--- src/rtl/uart_rx_core_if.sv ---
// Output side of the UART receiver: the buffered word, its error flags, the
// valid/ready handshake and status. The core drives it; the consumer reads it.
interface uart_rx_core_if #(
    parameter int DATA_WIDTH = 8
);
    logic [DATA_WIDTH-1:0] data_out;
    logic                  data_valid;
    logic                  data_ready;
    logic                  parity_err;
    logic                  framing_err;
    logic                  overrun_err;
    logic                  busy;

    modport master (
        output data_out, data_valid, parity_err, framing_err, overrun_err, busy,
        input  data_ready
    );

    modport slave (
        input  data_out, data_valid, parity_err, framing_err, overrun_err, busy,
        output data_ready
    );
endinterface

--- src/rtl/uart_rx_core.sv ---
// Oversampling UART receiver with 3-sample majority vote, optional parity,
// 1/2 stop bits and a single-entry valid/ready output buffer.
module uart_rx_core #(
    parameter int CLK_FREQ    = 100_000_000,
    parameter int BAUD_RATE   = 115200,
    parameter int DATA_WIDTH  = 8,
    parameter int OVERSAMPLE  = 16,
    parameter int PARITY_MODE = 0,
    parameter int STOP_BITS   = 1
) (
    input  logic           clock_i,
    input  logic           reset_n_i,
    input  logic           data_in_i,
    uart_rx_core_if.master rx_if
);
    localparam int CLKS_PER_SAMPLE = CLK_FREQ / (BAUD_RATE * OVERSAMPLE);
    localparam int CW = (CLKS_PER_SAMPLE > 1) ? $clog2(CLKS_PER_SAMPLE) : 1;
    localparam int SW = $clog2(OVERSAMPLE);
    localparam int BW = $clog2(DATA_WIDTH);

    localparam logic [CW-1:0] CLK_LAST = CW'(CLKS_PER_SAMPLE - 1);
    localparam logic [SW-1:0] S_FIRST  = SW'(OVERSAMPLE / 2 - 1);
    localparam logic [SW-1:0] S_MID    = SW'(OVERSAMPLE / 2);
    localparam logic [SW-1:0] S_DEC    = SW'(OVERSAMPLE / 2 + 1);
    localparam logic [SW-1:0] S_LAST   = SW'(OVERSAMPLE - 1);
    localparam logic [BW-1:0] BIT_LAST = BW'(DATA_WIDTH - 1);
    localparam logic          STOP_LAST = 1'(STOP_BITS - 1);

    typedef enum logic [2:0] {IDLE, START, DATA, PARITY, STOP} state_t;

    state_t                  state_q, state_d;
    logic                    sync1_q, rx_s_q, rx_prev_q;
    logic [1:0]              warm_q;
    logic [CW-1:0]           clk_cnt_q, clk_cnt_d;
    logic [SW-1:0]           smp_cnt_q, smp_cnt_d;
    logic [BW-1:0]           bit_cnt_q, bit_cnt_d;
    logic                    stop_cnt_q, stop_cnt_d;
    logic [1:0]              votes_q, votes_d;
    logic [DATA_WIDTH-1:0]   shift_q, shift_d;
    logic                    par_bad_q, par_bad_d;
    logic                    stop_bad_q, stop_bad_d;
    logic                    done_q, done_d;
    logic                    done_ferr_q, done_ferr_d;
    logic [DATA_WIDTH-1:0]   dout_q;
    logic                    dvalid_q, perr_q, ferr_q, ovr_q;

    logic tick, bit_end, decide, vote, fall;

    assign tick    = (clk_cnt_q == CLK_LAST);
    assign bit_end = tick && (smp_cnt_q == S_LAST);
    assign decide  = tick && (smp_cnt_q == S_DEC);
    assign vote    = (votes_q[0] & votes_q[1]) | (votes_q[0] & rx_s_q) | (votes_q[1] & rx_s_q);
    // rx_prev_q stays 0 until the synchroniser carries real line data, so a
    // line that is already low out of reset cannot look like a start edge.
    assign fall    = rx_prev_q & ~rx_s_q;

    always_ff @(posedge clock_i or negedge reset_n_i) begin
        if (!reset_n_i) begin
            sync1_q   <= 1'b1;
            rx_s_q    <= 1'b1;
            warm_q    <= 2'b00;
            rx_prev_q <= 1'b0;
        end else begin
            sync1_q   <= data_in_i;
            rx_s_q    <= sync1_q;
            warm_q    <= {warm_q[0], 1'b1};
            rx_prev_q <= warm_q[1] & rx_s_q;
        end
    end

    always_ff @(posedge clock_i or negedge reset_n_i) begin
        if (!reset_n_i) begin
            state_q     <= IDLE;
            clk_cnt_q   <= '0;
            smp_cnt_q   <= '0;
            bit_cnt_q   <= '0;
            stop_cnt_q  <= 1'b0;
            votes_q     <= 2'b00;
            shift_q     <= '0;
            par_bad_q   <= 1'b0;
            stop_bad_q  <= 1'b0;
            done_q      <= 1'b0;
            done_ferr_q <= 1'b0;
        end else begin
            state_q     <= state_d;
            clk_cnt_q   <= clk_cnt_d;
            smp_cnt_q   <= smp_cnt_d;
            bit_cnt_q   <= bit_cnt_d;
            stop_cnt_q  <= stop_cnt_d;
            votes_q     <= votes_d;
            shift_q     <= shift_d;
            par_bad_q   <= par_bad_d;
            stop_bad_q  <= stop_bad_d;
            done_q      <= done_d;
            done_ferr_q <= done_ferr_d;
        end
    end

    always_comb begin
        state_d     = state_q;
        clk_cnt_d   = clk_cnt_q + 1'b1;
        smp_cnt_d   = smp_cnt_q;
        bit_cnt_d   = bit_cnt_q;
        stop_cnt_d  = stop_cnt_q;
        votes_d     = votes_q;
        shift_d     = shift_q;
        par_bad_d   = par_bad_q;
        stop_bad_d  = stop_bad_q;
        done_d      = 1'b0;
        done_ferr_d = done_ferr_q;

        if (tick) begin
            clk_cnt_d = '0;
            smp_cnt_d = (smp_cnt_q == S_LAST) ? '0 : smp_cnt_q + 1'b1;
        end
        if (tick && smp_cnt_q == S_FIRST) votes_d[0] = rx_s_q;
        if (tick && smp_cnt_q == S_MID)   votes_d[1] = rx_s_q;

        unique case (state_q)
            IDLE: begin
                if (fall) begin
                    state_d    = START;
                    bit_cnt_d  = '0;
                    stop_cnt_d = 1'b0;
                    par_bad_d  = 1'b0;
                    stop_bad_d = 1'b0;
                end
            end
            START: begin
                if (decide && vote) state_d = IDLE;
                else if (bit_end)   state_d = DATA;
            end
            DATA: begin
                if (decide) shift_d = {vote, shift_q[DATA_WIDTH-1:1]};
                if (bit_end) begin
                    if (bit_cnt_q == BIT_LAST) begin
                        bit_cnt_d = '0;
                        state_d   = (PARITY_MODE != 0) ? PARITY : STOP;
                    end else begin
                        bit_cnt_d = bit_cnt_q + 1'b1;
                    end
                end
            end
            PARITY: begin
                if (decide) par_bad_d = (^shift_q) ^ vote ^ (PARITY_MODE == 2);
                if (bit_end) state_d = STOP;
            end
            STOP: begin
                // Leave at the last stop bit's decision point so the next
                // start edge is seen even when frames are back to back.
                if (decide) begin
                    if (stop_cnt_q == STOP_LAST) begin
                        state_d     = IDLE;
                        done_d      = 1'b1;
                        done_ferr_d = stop_bad_q | ~vote;
                    end else begin
                        stop_bad_d = stop_bad_q | ~vote;
                    end
                end
                if (bit_end) stop_cnt_d = 1'b1;
            end
            default: state_d = IDLE;
        endcase

        if (state_q == IDLE || state_d == IDLE) begin
            clk_cnt_d = '0;
            smp_cnt_d = '0;
        end
    end

    always_ff @(posedge clock_i or negedge reset_n_i) begin
        if (!reset_n_i) begin
            dout_q   <= '0;
            dvalid_q <= 1'b0;
            perr_q   <= 1'b0;
            ferr_q   <= 1'b0;
            ovr_q    <= 1'b0;
        end else begin
            ovr_q <= 1'b0;
            if (done_q) begin
                if (!dvalid_q || rx_if.data_ready) begin
                    dout_q   <= shift_q;
                    perr_q   <= par_bad_q;
                    ferr_q   <= done_ferr_q;
                    dvalid_q <= 1'b1;
                end else begin
                    ovr_q <= 1'b1;
                end
            end else if (dvalid_q && rx_if.data_ready) begin
                dvalid_q <= 1'b0;
            end
        end
    end

    assign rx_if.data_out    = dout_q;
    assign rx_if.data_valid  = dvalid_q;
    assign rx_if.parity_err  = perr_q;
    assign rx_if.framing_err = ferr_q;
    assign rx_if.overrun_err = ovr_q;
    assign rx_if.busy        = (state_q != IDLE);
endmodule

--- src/flat_wrapper.sv ---
// flat-port wrapper written by rule: the top's interface ports become plain ports
module uart_rx_core_flat 
#(
    parameter int CLK_FREQ    = 100_000_000,
    parameter int BAUD_RATE   = 115200,
    parameter int DATA_WIDTH  = 8,
    parameter int OVERSAMPLE  = 16,
    parameter int PARITY_MODE = 0,
    parameter int STOP_BITS   = 1
)
  (clock_i, reset_n_i, data_in_i, rx_if_data_out, rx_if_data_valid, rx_if_parity_err, rx_if_framing_err, rx_if_overrun_err, rx_if_busy, rx_if_data_ready);
  uart_rx_core_if #(.DATA_WIDTH(DATA_WIDTH)) rx_if_i ();
  input  logic clock_i;
  input  logic reset_n_i;
  input  logic data_in_i;
  output wire logic [$bits(rx_if_i.data_out)-1:0] rx_if_data_out;
  output wire logic [$bits(rx_if_i.data_valid)-1:0] rx_if_data_valid;
  output wire logic [$bits(rx_if_i.parity_err)-1:0] rx_if_parity_err;
  output wire logic [$bits(rx_if_i.framing_err)-1:0] rx_if_framing_err;
  output wire logic [$bits(rx_if_i.overrun_err)-1:0] rx_if_overrun_err;
  output wire logic [$bits(rx_if_i.busy)-1:0] rx_if_busy;
  input wire logic [$bits(rx_if_i.data_ready)-1:0] rx_if_data_ready;
  assign rx_if_data_out = rx_if_i.data_out;
  assign rx_if_data_valid = rx_if_i.data_valid;
  assign rx_if_parity_err = rx_if_i.parity_err;
  assign rx_if_framing_err = rx_if_i.framing_err;
  assign rx_if_overrun_err = rx_if_i.overrun_err;
  assign rx_if_busy = rx_if_i.busy;
  assign rx_if_i.data_ready = rx_if_data_ready;
  uart_rx_core #(.CLK_FREQ(CLK_FREQ), .BAUD_RATE(BAUD_RATE), .DATA_WIDTH(DATA_WIDTH), .OVERSAMPLE(OVERSAMPLE), .PARITY_MODE(PARITY_MODE), .STOP_BITS(STOP_BITS)) u_core (.clock_i(clock_i), .reset_n_i(reset_n_i), .data_in_i(data_in_i), .rx_if(rx_if_i));
endmodule
--- config.mk ---
export PLATFORM = ihp-sg13g2
export DESIGN_NAME = uart_rx_core_flat
export DESIGN_NICKNAME = d
export VERILOG_FILES = /design/src/rtl/uart_rx_core_if.sv /design/src/rtl/uart_rx_core.sv /design/src/flat_wrapper.sv
export SDC_FILE = /design/constraint.sdc
export NUM_CORES = 1
export LEC_CHECK = 0
export ABC_AREA = 0
export CAP_MARGIN = 5
export CORE_MARGIN = 18
export CORE_UTILIZATION = 45
export DETAILED_ROUTE_END_ITERATION = 6
export DONT_BUFFER_PORTS = 1
export PLACE_DENSITY = 0.73
export SLEW_MARGIN = 30
export SYNTH_ARGS = -nofsm -noshare
export SYNTH_HDL_FRONTEND = slang
export SYNTH_SLANG_ARGS = --single-unit
--- constraint.sdc ---
create_clock -name clock_i -period 1.8 [get_ports clock_i]
set_clock_uncertainty 0.2 [all_clocks]
set_input_delay 0.36 -clock clock_i [delete_from_list [all_inputs] [get_ports clock_i]]
set_output_delay 0.36 -clock clock_i [all_outputs]
set_load 0.01 [all_outputs]
; Yosys cells after proc, flatten, opt, wreduce, memory -nomap -nowiden
; Index checks and enable logic that the tools add are counted.
[word_totals]
register_bits = 48
latchBits = 0
ram_bits = 0
rom_bits = 0
inputBits = 4
elab_cells = 113
n_memories = 0
[op_classes]
add_sub_neg = 3
n_mul = 0
n_div = 0
magnitude_cmp = 0
eq_ne = 17
shifts = 0
mux = 34
n_bitwise = 12
n_reduce_logical = 26
[op_table]
columns = cell, n
row1 = 3-bit two-way mux, 11
row2 = 3-bit case mux with 5 select lines, 1
row3 = 1-bit two-way mux, 13
row4 = 4-bit equality test (second input constant), 3
row5 = 4-bit two-way mux, 3
row6 = 6-bit two-way mux, 2
row7 = 2-bit by 1-bit inequality test with 1-bit output (second input constant), 6
row8 = 3-bit AND reduction, 4
row9 = 2-bit nonzero test, 5
row10 = 8-bit XOR reduction, 1
row11 = 6-bit by 1-bit adder with 6-bit output (second input constant), 1
row12 = 3-bit by 2-bit equality test with 1-bit output (second input constant), 2
row13 = 3-bit equality test (second input constant), 2
row14 = 6-bit equality test (second input constant), 1
row15 = 1-bit logical AND, 6
row16 = 3-bit logical NOT, 2
row17 = 1-bit case mux with 2 select lines, 3
row18 = 3-bit case mux with 2 select lines, 1
row19 = 2-bit AND reduction, 3
row20 = 1-bit bitwise AND, 5
row21 = 4-bit by 1-bit adder with 4-bit output (second input constant), 1
row22 = 4-bit by 3-bit equality test with 1-bit output (second input constant), 1
row23 = 4-bit AND reduction, 1
row24 = 3-bit by 1-bit adder with 3-bit output (second input constant), 1
row25 = other kinds (8), 13

; Longest topological paths before layout
; Gate-level depths: netlist (run 1).
[depth]
depth_word = 9
depth_mapped = 6
depth_no_buf = 5

; Least setup slack after synthesis (run 1)
; No wires, ideal clock.
[synth_path]
path_type = register to register
start = reg u_core.clk_cnt_q[0]
end = reg u_core.clk_cnt_q[1]
arrival_ns = 1.082
required_ns = 1.464
slack_ns = 0.383
path_stages_with_launch = 7
path_buffers = 1
period_less_slack_ns = 1.417
path_cell_list = dfrbpq_1 > nand2_2 > nor4_2 > nand3b_1 > a221oi_1 > buf_2 > nor4_1
[synth_via]
elab_chain_len = 8
[synth_rtl]
columns = element, line
row1 = "start, declared", uart_rx_core.sv:34  ; logic [CW-1:0] clk_cnt_q, clk_cnt_d;
row2 = "start signal, assigned", uart_rx_core.sv:86  ; clk_cnt_q <= clk_cnt_d;
row3 = 6-bit equality test, uart_rx_core.sv:49  ; assign tick = (clk_cnt_q == CLK_LAST);
row4 = "1-bit logical AND, on equally long branches", "uart_rx_core.sv:50, uart_rx_core.sv:51"
row5 = 3-bit two-way mux or 1-bit logical AND (tied branches), "uart_rx_core.sv:131, uart_rx_core.sv:130"
row6 = 3-bit two-way mux, uart_rx_core.sv:130  ; if (decide && vote) state_d = IDLE;
row7 = 3-bit case mux with 5 select lines, uart_rx_core.sv:119  ; unique case (state_q)
row8 = 3-bit logical NOT, uart_rx_core.sv:165  ; if (state_q == IDLE || state_d == IDLE) begin
row9 = 1-bit logical OR, uart_rx_core.sv:165
row10 = 6-bit two-way mux (*), uart_rx_core.sv:165
row11 = net u_core.clk_cnt_d[1], uart_rx_core.sv:34
; Mark *: on every way through the listed nets, which the timed path passes. The rest lies on a longest branch.
; A chain may end at the register's enable or synchronous reset.

; Worst setup path after layout (run 1)
[layout_path]
start = reg u_core.clk_cnt_q[0]
end = reg u_core.clk_cnt_q[4]
; Same word-level chain as after synthesis.

==> results.yml, run 1 <==
global_route:
  grt_use_total_pct: 4.51
  grt_pass1_wl_mm: 8.04
  grt_overflow: 0
  grt_pass1_vias: 1351
  antenna_found_initial: 0
  grt_max_degree: 49
synthesis:
  netlist_top_cells_area: "dfrbpq_1 61%, mux2_1 9.4%, xnor2_1 4.9%, nor3_1 2.8%, nand2_1 2.3%"
  syn_nets: 188
  yosysWarnings: 1
  syn_area_um2: 3860
  synth_seq_cells: 48
  netlist_instances: 184
  synth_seq_area_share_pct: 60.9
  synth_top_area_cell: "dfrbpq_1"
  netlist.area_leader.share_pct: 60.9
  ys_types: 27
  syn_area_per_cell_um2: 21.0
placement:
  place_congestion: 0.457
  dp_hpwl_mm: 3.35
  portBuffers: 0
  post-place-cells: 188
clock_network:
  cts_made_buffers: 9
  root_buffer: "buf_4"
  clk_pin_slew_worst_paths_ns: 0.04
  cts_buffer_depth: 2
  ctsHoldBuffers: 3
  ctsHtreeMaxLevel: 3
  cts_tree: "done"
  cts_setup_buffers: 0
  cts.sinks: 48
  clk_latency_ns: 0.23
  cts.repair.resized: 0
critical_path:
  r2r_start: "u_core.clk_cnt_q[0]"
  cp_max_fo: 8
  path_class: "reg -> reg"
  cp_cell_sequence: "nand2_2 -> nor4_2 -> nand3b_1 -> a221oi_1 -> buf_1 -> nor4_1"
  crit_start: "u_core.clk_cnt_q[0]"
  start_kind: "flop"
  critPathSlowestCell: "dfrbpq_1"
  end_kind: "flop"
  required_ns: 1.70
  cpPeakStageDelay_ns: 0.26
  critPathArrivalTime_ns: 1.52
layout:
  drive_gt1_share_pct: 6.50
  antennaDiodeCount: 0
  final_cells: 200
  layout.nets: 206
  area_growth_pct: 5.35
power:
  p_leak_uw: 0.288
  powerDensity_nw_per_um2: 502
  ir_drop_v: 0.00255
min_path:
  hold_class: "in -> async"
floorplan:
  nWellTaps: 0
  fp.dieH_um: 129
  die_area_um2: 16600
  start_util_pct: 46.2
  num_rows: 24
  core-area_um2: 8360
  io_pins: 17
  die_x_um: 129
sta:
  post-route-period-util_pct: 89.9
  tns_ns: 0
  finalSetupViolCount: 0
  finalMaxSlewViolations: 0
  drv_fanout: 0
  max_slew_margin_pct: 86.3
  fmax_mhz: 618
  min_period_ns: 1.62
  finalHoldViolCount: 0
  worst_pin_slew_ns: 0.344
  rsz0062_at_grt: "false"
route:
  vias_per_cell: 6.60
  first_pass_iters: 4
  wl_per_cell_um: 24.2
  via_count: 1319
  ant_nets: 0
  drt-total-wl_mm: 4.84
  drtIter0Drc: 74
  post-route-drc-count: 0
job:
  drv_cap: 0
outcome:
  run_status: "completed"
final timing paths:
check	to	slack (ns)	cells past startpoint
min in group clock_i	u_core.rx_prev_q	0.07	1
hold reg to reg	u_core.rx_prev_q	0.07	1
hold / removal	u_core.warm_q[0]	0.03	0
max in group asynchronous	u_core.rx_if.overrun_err	1.34	0
setup / recovery	u_core.clk_cnt_q[4]	0.18	6
setup reg to reg	u_core.clk_cnt_q[4]	0.18	6
registers in the layout, summed over array words and instances, names as in the netlist, 2 cells and up:
register	cells
u_core.rx_if.data_out	8
u_core.shift_q	8
u_core.clk_cnt_q	6
u_core.smp_cnt_q	4
u_core.bit_cnt_q	3
u_core.state_q	3
u_core.votes_q	2
u_core.warm_q	2
cell families after synthesis:
family          synth area share [%]
simple gates                    16.2
buf+inv                         2.35
flops                           60.9
compound gates                  4.23
mux                             9.39
other cells                    0.188
xor+xnor                        6.76
worst max-delay path, delay by kind of cell, from the launching register on:
family,cells,cell delay (ns)
flops,1,0.26
simple gates,4,0.58
compound gates,1,0.24
buf+inv,1,0.21
final cells by class:
type | count | area, um^2
repair buffers | 11 | 107
inverters | 11 | 59.9
flip-flops and latches | 48 | 2350
clock buffers | 9 | 131
tie cells | 1 | 7.26
fillers | 465 | 4290
multi-input cells | 120 | 1410
metrics by stage:
stage               setup slack [ns]  total power (uW)  cell area [um^2]  utilization (%)  hold WS (ns)
floorplan                      0.383              1630              3860                -       -0.0164
global placement               0.270              1650              3890             46.5       -0.0150
detailed placement             0.203              1660              3890             46.5       -0.0158
CTS                            0.197              2060              4070             48.7        0.0388
global route                  0.0533              2110              4070             48.7        0.0193
finish                         0.182              2040              4070             48.7        0.0288
per-layer routing:
layer   vias to the layer above  track usage (%)  wire [um]
Metal1                      711                -          -
Metal2                      584             11.2       2580
Metal3                       24             7.28       2170
Metal4                        0                0         86
Metal5                        -                0          0
power by group:
part	total [uW]	internal, uW	switching (uW)
Clock	399	184	215
Combinational	102	55.0	46.7
Sequential	1540	1500	39.3
placed cells by master (no fill, tap or decap), drive strengths merged:
| cell | instances |
|---|---|
| a21o | 3 |
| a21oi | 5 |
| a221oi | 1 |
| a22oi | 1 |
| and2 | 3 |
| and3 | 2 |
| buf | 17 |
| dfrbpq | 48 |
| dlygate4sd3 | 3 |
| inv | 11 |
| mux2 | 20 |
| nand2 | 13 |
| nand2b | 7 |
| nand3 | 9 |
| nand3b | 2 |
| nand4 | 3 |
| nor2 | 6 |
| nor2b | 3 |
| nor3 | 12 |
| nor4 | 6 |
| o21ai | 6 |
| tiehi | 1 |
| xnor2 | 13 |
| xor2 | 5 |
synth_stat cells:
master    number
inv_1         11
nand2b_1       6
buf_2          1
nand3b_1       2
nor4_1         4
tiehi          1
nand2_2        1
buf_1          3
a21o_1         3
and3_1         2
a21oi_1        5
nand2_1       12
mux2_1        20
a22oi_1        1
nand3_1        9
nand2b_2       1
nor3_1        12
and2_1         3
nor2b_1        3
xnor2_1       13
nor2_1         6
dfrbpq_1      48
nand4_1        3
a221oi_1       1
nor4_2         2
xor2_1         5
o21ai_1        6
Note: power is estimated with default switching activity, not from simulation.
==> run 2, diff against run 1 <==
--- a/config.mk
+++ b/config.mk
@@ -5,13 +5,13 @@
 export SDC_FILE = /design/constraint.sdc
 export NUM_CORES = 1
 export LEC_CHECK = 0
-export ABC_AREA = 0
+export ABC_AREA = 1
 export CAP_MARGIN = 5
 export CORE_MARGIN = 18
 export CORE_UTILIZATION = 45
 export DETAILED_ROUTE_END_ITERATION = 6
 export DONT_BUFFER_PORTS = 1
-export PLACE_DENSITY = 0.73
+export PLACE_DENSITY = 0.72
 export SLEW_MARGIN = 30
 export SYNTH_ARGS = -nofsm -noshare
 export SYNTH_HDL_FRONTEND = slang
==> run 2 against run 1 <==
Against the previous run: sequential share of layout area down 0.96 points; flip-flop and latch count stayed put; maximum frequency grew 5.8%; via count is 10% higher; utilization up 0.31 points; total power up 1.0%; design area up 1.7%; worst setup slack better by 0.088 ns; synthesized area increased by 1.8%.
==> results.yml, run 2 <==
placement:
  dp_hpwl_mm: 3.66
  place_congestion: 0.455
  dpl_cell_area_um2: 3960
  portBuffers: 0
power:
  ir_drop_v: 0.00256
  p_leak_uw: 0.286
  powerDensity_nw_per_um2: 499
synthesis:
  synth-main-ff-cell: "dfrbpq_1"
  ys_types: 26
  yosysMostFrequentCell: "dfrbpq_1"
  netlist_instances: 230
  synth_seq_cells: 48
  syn_nets: 234
  yosysWarnings: 1
  synth_seq_area_share_pct: 59.8
  netlist.area_leader.share_pct: 59.8
  netlist_top_cells_area: "dfrbpq_1 60%, nand2_1 6.1%, o21ai_1 5.3%, inv_1 4.4%, xnor2_1 4.4%"
  synth_top_area_cell: "dfrbpq_1"
  syn_area_per_cell_um2: 17.1
  synth_common_cells: "48 x dfrbpq_1, 33 x nand2_1, 32 x inv_1"
  syn_area_um2: 3930
layout:
  fillers: 481
  area_growth_pct: 5.26
  antennaDiodeCount: 0
  final_cell_mix: "48 x dfrbpq_1, 33 x nand2_1, 32 x inv_1, 23 x o21ai_1, 15 x nor2_1"
  layout.nets: 252
  final_area_um2: 4140
  final_common_cell: "dfrbpq_1"
  drive_gt1_share_pct: 10.2
route:
  ant_nets: 0
  vias_per_cell: 5.91
  first_pass_iters: 4
  wl_metal4_um: 152
  drt-total-wl_mm: 5.05
  wl_per_cell_um: 20.5
  via_count: 1453
  route.metal3.wl_mm: 2.37
  post-route-drc-count: 0
  drtIter0Drc: 71
  wl_metal2_mm: 2.53
sta:
  finalMaxSlewViolations: 0
  rsz0062_at_grt: "false"
  max_slew_margin_pct: 88.2
  min_period_ns: 1.53
  fmax_mhz: 654
  finalSetupViolCount: 0
  tns_ns: 0
  worst_pin_slew_ns: 0.296
  post-route-period-util_pct: 85.0
  finalHoldViolCount: 0
  drv_fanout: 0
global_route:
  grt_busiest_layer: "Metal2"
  metal4_usage_pct: 0
  grt_pass1_wl_mm: 8.67
  use_metal3_pct: 7.84
  grt_overflow: 0
  antenna_found_initial: 0
  grt_max_degree: 49
  use_metal2_pct: 11.7
  grt_use_total_pct: 4.78
  grt_pass1_vias: 1484
clock_network:
  root_buffer: "buf_4"
  cts.sinks: 48
  cts_tree: "done"
  cts_setup_buffers: 0
  cts_buffer_depth: 2
  cts.repair.resized: 0
  clk_pin_slew_worst_paths_ns: 0.04
  cts_made_buffers: 9
  clk_latency_ns: 0.23
  ctsHtreeMaxLevel: 3
critical_path:
  required_ns: 1.72
  end_kind: "flop"
  cp_common_cell: "nand2_2"
  cp_max_fo: 5
  critPathArrivalTime_ns: 1.45
  cpPeakStageDelay_ns: 0.24
  path_buf_inv: 0
  path_class: "reg -> reg"
  cp_cell_sequence: "nand2_2 -> nor2_2 -> nand3_1 -> nor2b_2 -> nand2_2 -> nand2_1 -> nand2_1 -> a21oi_2 -> nand2_2 -> nand3_1 -> nor2b_1"
  start_kind: "flop"
  crit_family: "simple AND/OR/NAND/NOR gates"
  critPathSlowestCell: "dfrbpq_1"
floorplan:
  io_pins: 17
  fp.dieH_um: 129
  core-area_um2: 8450
  nWellTaps: 0
  die_area_um2: 16800
  die_x_um: 129
  num_rows: 24
  start_util_pct: 46.5
outcome:
  run_status: "completed"
min_path:
  hold_class: "in -> async"
job:
  drv_cap: 0
run 2: report_power, final:
part / total, uW / internal, uW / switching, uW
Combinational: 113 / 54.7 / 58.1
Sequential: 1550 / 1520 / 34.7
Clock: 398 / 184 / 214
Total: 2060 / 1760 / 307
run 2: worst paths after layout:
kind | from | cells past startpoint | slack, ns | to
setup / recovery | u_core.clk_cnt_q[0] | 11 | 0.27 | u_core.clk_cnt_q[1]
hold / removal | reset_n_i | 0 | 0.03 | u_core.clk_cnt_q[5]
setup reg to reg | u_core.clk_cnt_q[0] | 11 | 0.27 | u_core.clk_cnt_q[1]
hold reg to reg | u_core.warm_q[1] | 1 | 0.06 | u_core.rx_prev_q
max in group asynchronous | reset_n_i | 0 | 1.34 | u_core.rx_s_q
min in group clock_i | u_core.warm_q[1] | 1 | 0.06 | u_core.rx_prev_q
run 2: per-stage QoR:
| stage | hold WS [ns] | setup WS (ns) | util (%) | power (uW) | instances |
|---|---|---|---|---|---|
| floorplan | -0.0164 | 0.472 | - | 1650 | 230 |
| finish | 0.0344 | 0.270 | 49.0 | 2060 | 246 |
| global route | 0.0329 | 0.0857 | 49.0 | 2140 | 246 |
| detailed placement | -0.0142 | 0.276 | 46.9 | 1680 | 234 |
| CTS | 0.0506 | 0.256 | 49.0 | 2080 | 246 |
| global placement | -0.0156 | 0.261 | 46.9 | 1680 | 234 |
run 2: cell families (layout without fill, tap and decap cells):
logic type	count (synthesis)	in the layout	synth area share (%)
AND/OR/NAND/NOR	93	93	20.3
flip-flops	48	48	59.8
buffers and inverters	38	54	5.68
AO/OA/AOI/OAI	34	34	8.03
XOR/XNOR	15	15	5.54
other	1	1	0.185
multiplexers	1	1	0.461
run 2: area by class of cell:
type	instances	area, um^2	area share [%]
Clock buffer	9	131	3.16
Inverter	35	200	4.82
Multi-Input combinational cell	143	1350	32.6
Sequential cell	48	2350	56.8
Tie cell	1	7.26	0.175
Timing Repair Buffer	10	99.8	2.41
run 2: worst reg2reg max path, stage delays in order, from the launching register on:
cell and delay (ns):
dfrbpq_1 0.24, nand2_2 0.07, nor2_2 0.08, nand3_1 0.23
nor2b_2 0.13, nand2_2 0.07, nand2_1 0.04, nand2_1 0.07
a21oi_2 0.08, nand2_2 0.06, nand3_1 0.08, nor2b_1 0.05
run 2: metal layers:
layer	up-vias	share of wire (%)
Metal5	-	0
Metal3	22	47
Metal4	0	3.0
Metal1	801	-
Metal2	630	50
run 2: what timing repair did:
item	CTS	global route
hold endpoints to repair	3	0
hold buffers	3	0
setup endpoints to repair	0	0
==> run 3, diff against run 2 <==
--- a/config.mk
+++ b/config.mk
@@ -11,7 +11,7 @@
 export CORE_UTILIZATION = 45
 export DETAILED_ROUTE_END_ITERATION = 6
 export DONT_BUFFER_PORTS = 1
-export PLACE_DENSITY = 0.72
+export PLACE_DENSITY = 0.75
 export SLEW_MARGIN = 30
 export SYNTH_ARGS = -nofsm -noshare
 export SYNTH_HDL_FRONTEND = slang
==> constraint.sdc (replaced) <==
create_clock -name clock_i -period 1.4 [get_ports clock_i]
set_clock_uncertainty 0.2 [all_clocks]
set_input_delay 0.28 -clock clock_i [delete_from_list [all_inputs] [get_ports clock_i]]
set_output_delay 0.28 -clock clock_i [all_outputs]
set_load 0.01 [all_outputs]
==> run 3 against run 2 <==
Against the previous run: design area grew 5.3%; critical endpoint is now u_core.clk_cnt_q[5]; highest routed layer unchanged; flip-flop and latch count did not move; critical path depth down 1; die area unchanged; first-iteration DRC count is 14% higher; worst setup slack lost 0.28 ns; hold slack got worse by 0.080 ns; maximum frequency rose by 8.5%; sequential power rose by 28%; the run now ends with negative hold slack, negative setup slack unresolved.
==> results.yml, run 3 (synthesis gave the netlist of run 2 again) <==
global_route:
  grt_max_degree: 49
  grt_use_total_pct: 4.81
  grt_pass1_wl_mm: 8.88
  grt_pass1_vias: 1556
  antenna_found_initial: 0
  grt_overflow: 0
clock_network:
  clk_latency_ns: 0.23
  cts_buffer_depth: 2
  cts.sinks: 48
  cts_made_buffers: 9
  cts_tree: "done"
  ctsHoldBuffers: 4
  root_buffer: "buf_4"
  clk_pin_slew_worst_paths_ns: 0.05
  ctsHtreeMaxLevel: 3
floorplan:
  num_rows: 24
  start_util_pct: 46.5
  fp.dieH_um: 129
  die_area_um2: 16800
  core-area_um2: 8450
  die_x_um: 129
  nWellTaps: 0
  io_pins: 17
critical_path:
  start_kind: "flop"
  cp_max_fo: 4
  critPathArrivalTime_ns: 1.31
  required_ns: 1.30
  path_class: "reg -> reg"
  end_kind: "flop"
outcome:
  violations: "negative hold slack, negative setup slack"
  run_status: "complete, but fails checks"
power:
  ir_drop_v: 0.00408
  powerDensity_nw_per_um2: 615
  p_leak_uw: 0.274
route:
  post-route-drc-count: 0
  wl_metal2_mm: 2.98
  drtIter0Drc: 81
  route.metal3.wl_mm: 2.19
  vias_per_cell: 5.66
  drt-total-wl_mm: 5.26
  wl_metal4_um: 89
  wl_per_cell_um: 19.6
  via_count: 1516
  ant_nets: 0
  first_pass_iters: 4
placement:
  portBuffers: 0
  place_congestion: 0.445
  dp_hpwl_mm: 3.81
sta:
  rsz0062_at_grt: "true"
  worst_slack_ns: -0.0104
  fmax_mhz: 709
  whs_ns: -0.0459
  min_period_ns: 1.41
  worst_pin_slew_ns: 0.197
  finalSetupViolCount: 4
  finalMaxSlewViolations: 0
  max_slew_margin_pct: 92.1
  post-route-period-util_pct: 101
  drv_fanout: 0
  finalHoldViolCount: 48
  tns_ns: -0.0272
min_path:
  hold_class: "in -> async"
layout:
  area_growth_pct: 10.8
  final_common_cell: "dfrbpq_1"
  layout.nets: 274
  antennaDiodeCount: 0
  final_cell_mix: "46 x dfrbpq_1, 31 x inv_1, 31 x nand2_1, 23 x o21ai_1, 23 x buf_1"
  drive_gt1_share_pct: 13.8
job:
  drv_cap: 0
==> run 3: worst max-delay path: stages, from the launching register on <==
cell and delay, ns:
dfrbpq_1 0.20, nor2b_2 0.14, nand4_1 0.12, buf_2 0.11, inv_1 0.04, nand3_1 0.09, nand2_2 0.05, nor2_2 0.03
nand2_2 0.03, nand3_1 0.17, nor2b_1 0.09
==> run 3: worst paths after layout <==
check                                    startpoint                  end  slack, ns  cells past startpoint
worst max-delay path            u_core.clk_cnt_q[5]  u_core.clk_cnt_q[5]      -0.01                     10
worst min-delay path                      reset_n_i  u_core.clk_cnt_q[2]      -0.05                      0
worst max register to register  u_core.clk_cnt_q[5]  u_core.clk_cnt_q[5]      -0.01                     10
worst min register to register     u_core.warm_q[1]     u_core.rx_prev_q       0.06                      1
max in group asynchronous                 reset_n_i    u_core.shift_q[0]       1.01                      0
min in group clock_i               u_core.warm_q[1]     u_core.rx_prev_q       0.06                      1
==> run 3: layout make-up <==
class                      count  area (um^2)
fill                         480         4090
sequential                    48         2360
multi-input combinational    143         1370
timing repair buffer          32          294
inverter                      35          201
clock buffer                   9          131
tie                            1         7.26
==> run 3: per-layer routing <==
layer | track usage [%] | part of all wire, % | vias up
Metal1 | - | - | 850
Metal2 | 12.9 | 57 | 648
Metal3 | 7.08 | 42 | 18
Metal4 | 0 | 1.7 | 0
Metal5 | 0 | 0 | -
==> run 3: through the flow <==
stage	instances	worst slack, ns	util, %	cell area (um^2)	power, uW
floorplan	230	0.0719	-	3930	2130
global placement	251	0.00509	48.5	4100	2160
detailed placement	251	-0.0178	48.5	4100	2170
CTS	265	0.00311	51.0	4310	2690
global route	268	-0.118	51.6	4360	2770
finish	268	-0.0104	51.6	4360	2680
==> run 3: timing repair <==
action | in CTS | in global routing
setup endpoints to repair | 10 | 19
endpoints found under the hold margin | 46 | 48
pin swaps | 0 | 4
setup buffers | 1 | 3
gates cloned | 0 | 0
gates resized for setup | 1 | 7
==> run 3: power breakdown <==
group | switching (uW) | internal (uW) | total (uW)
registers | 34.1 | 1960 | 1990
logic | 93.2 | 84.7 | 178
clock network | 275 | 236 | 511
total | 402 | 2280 | 2680
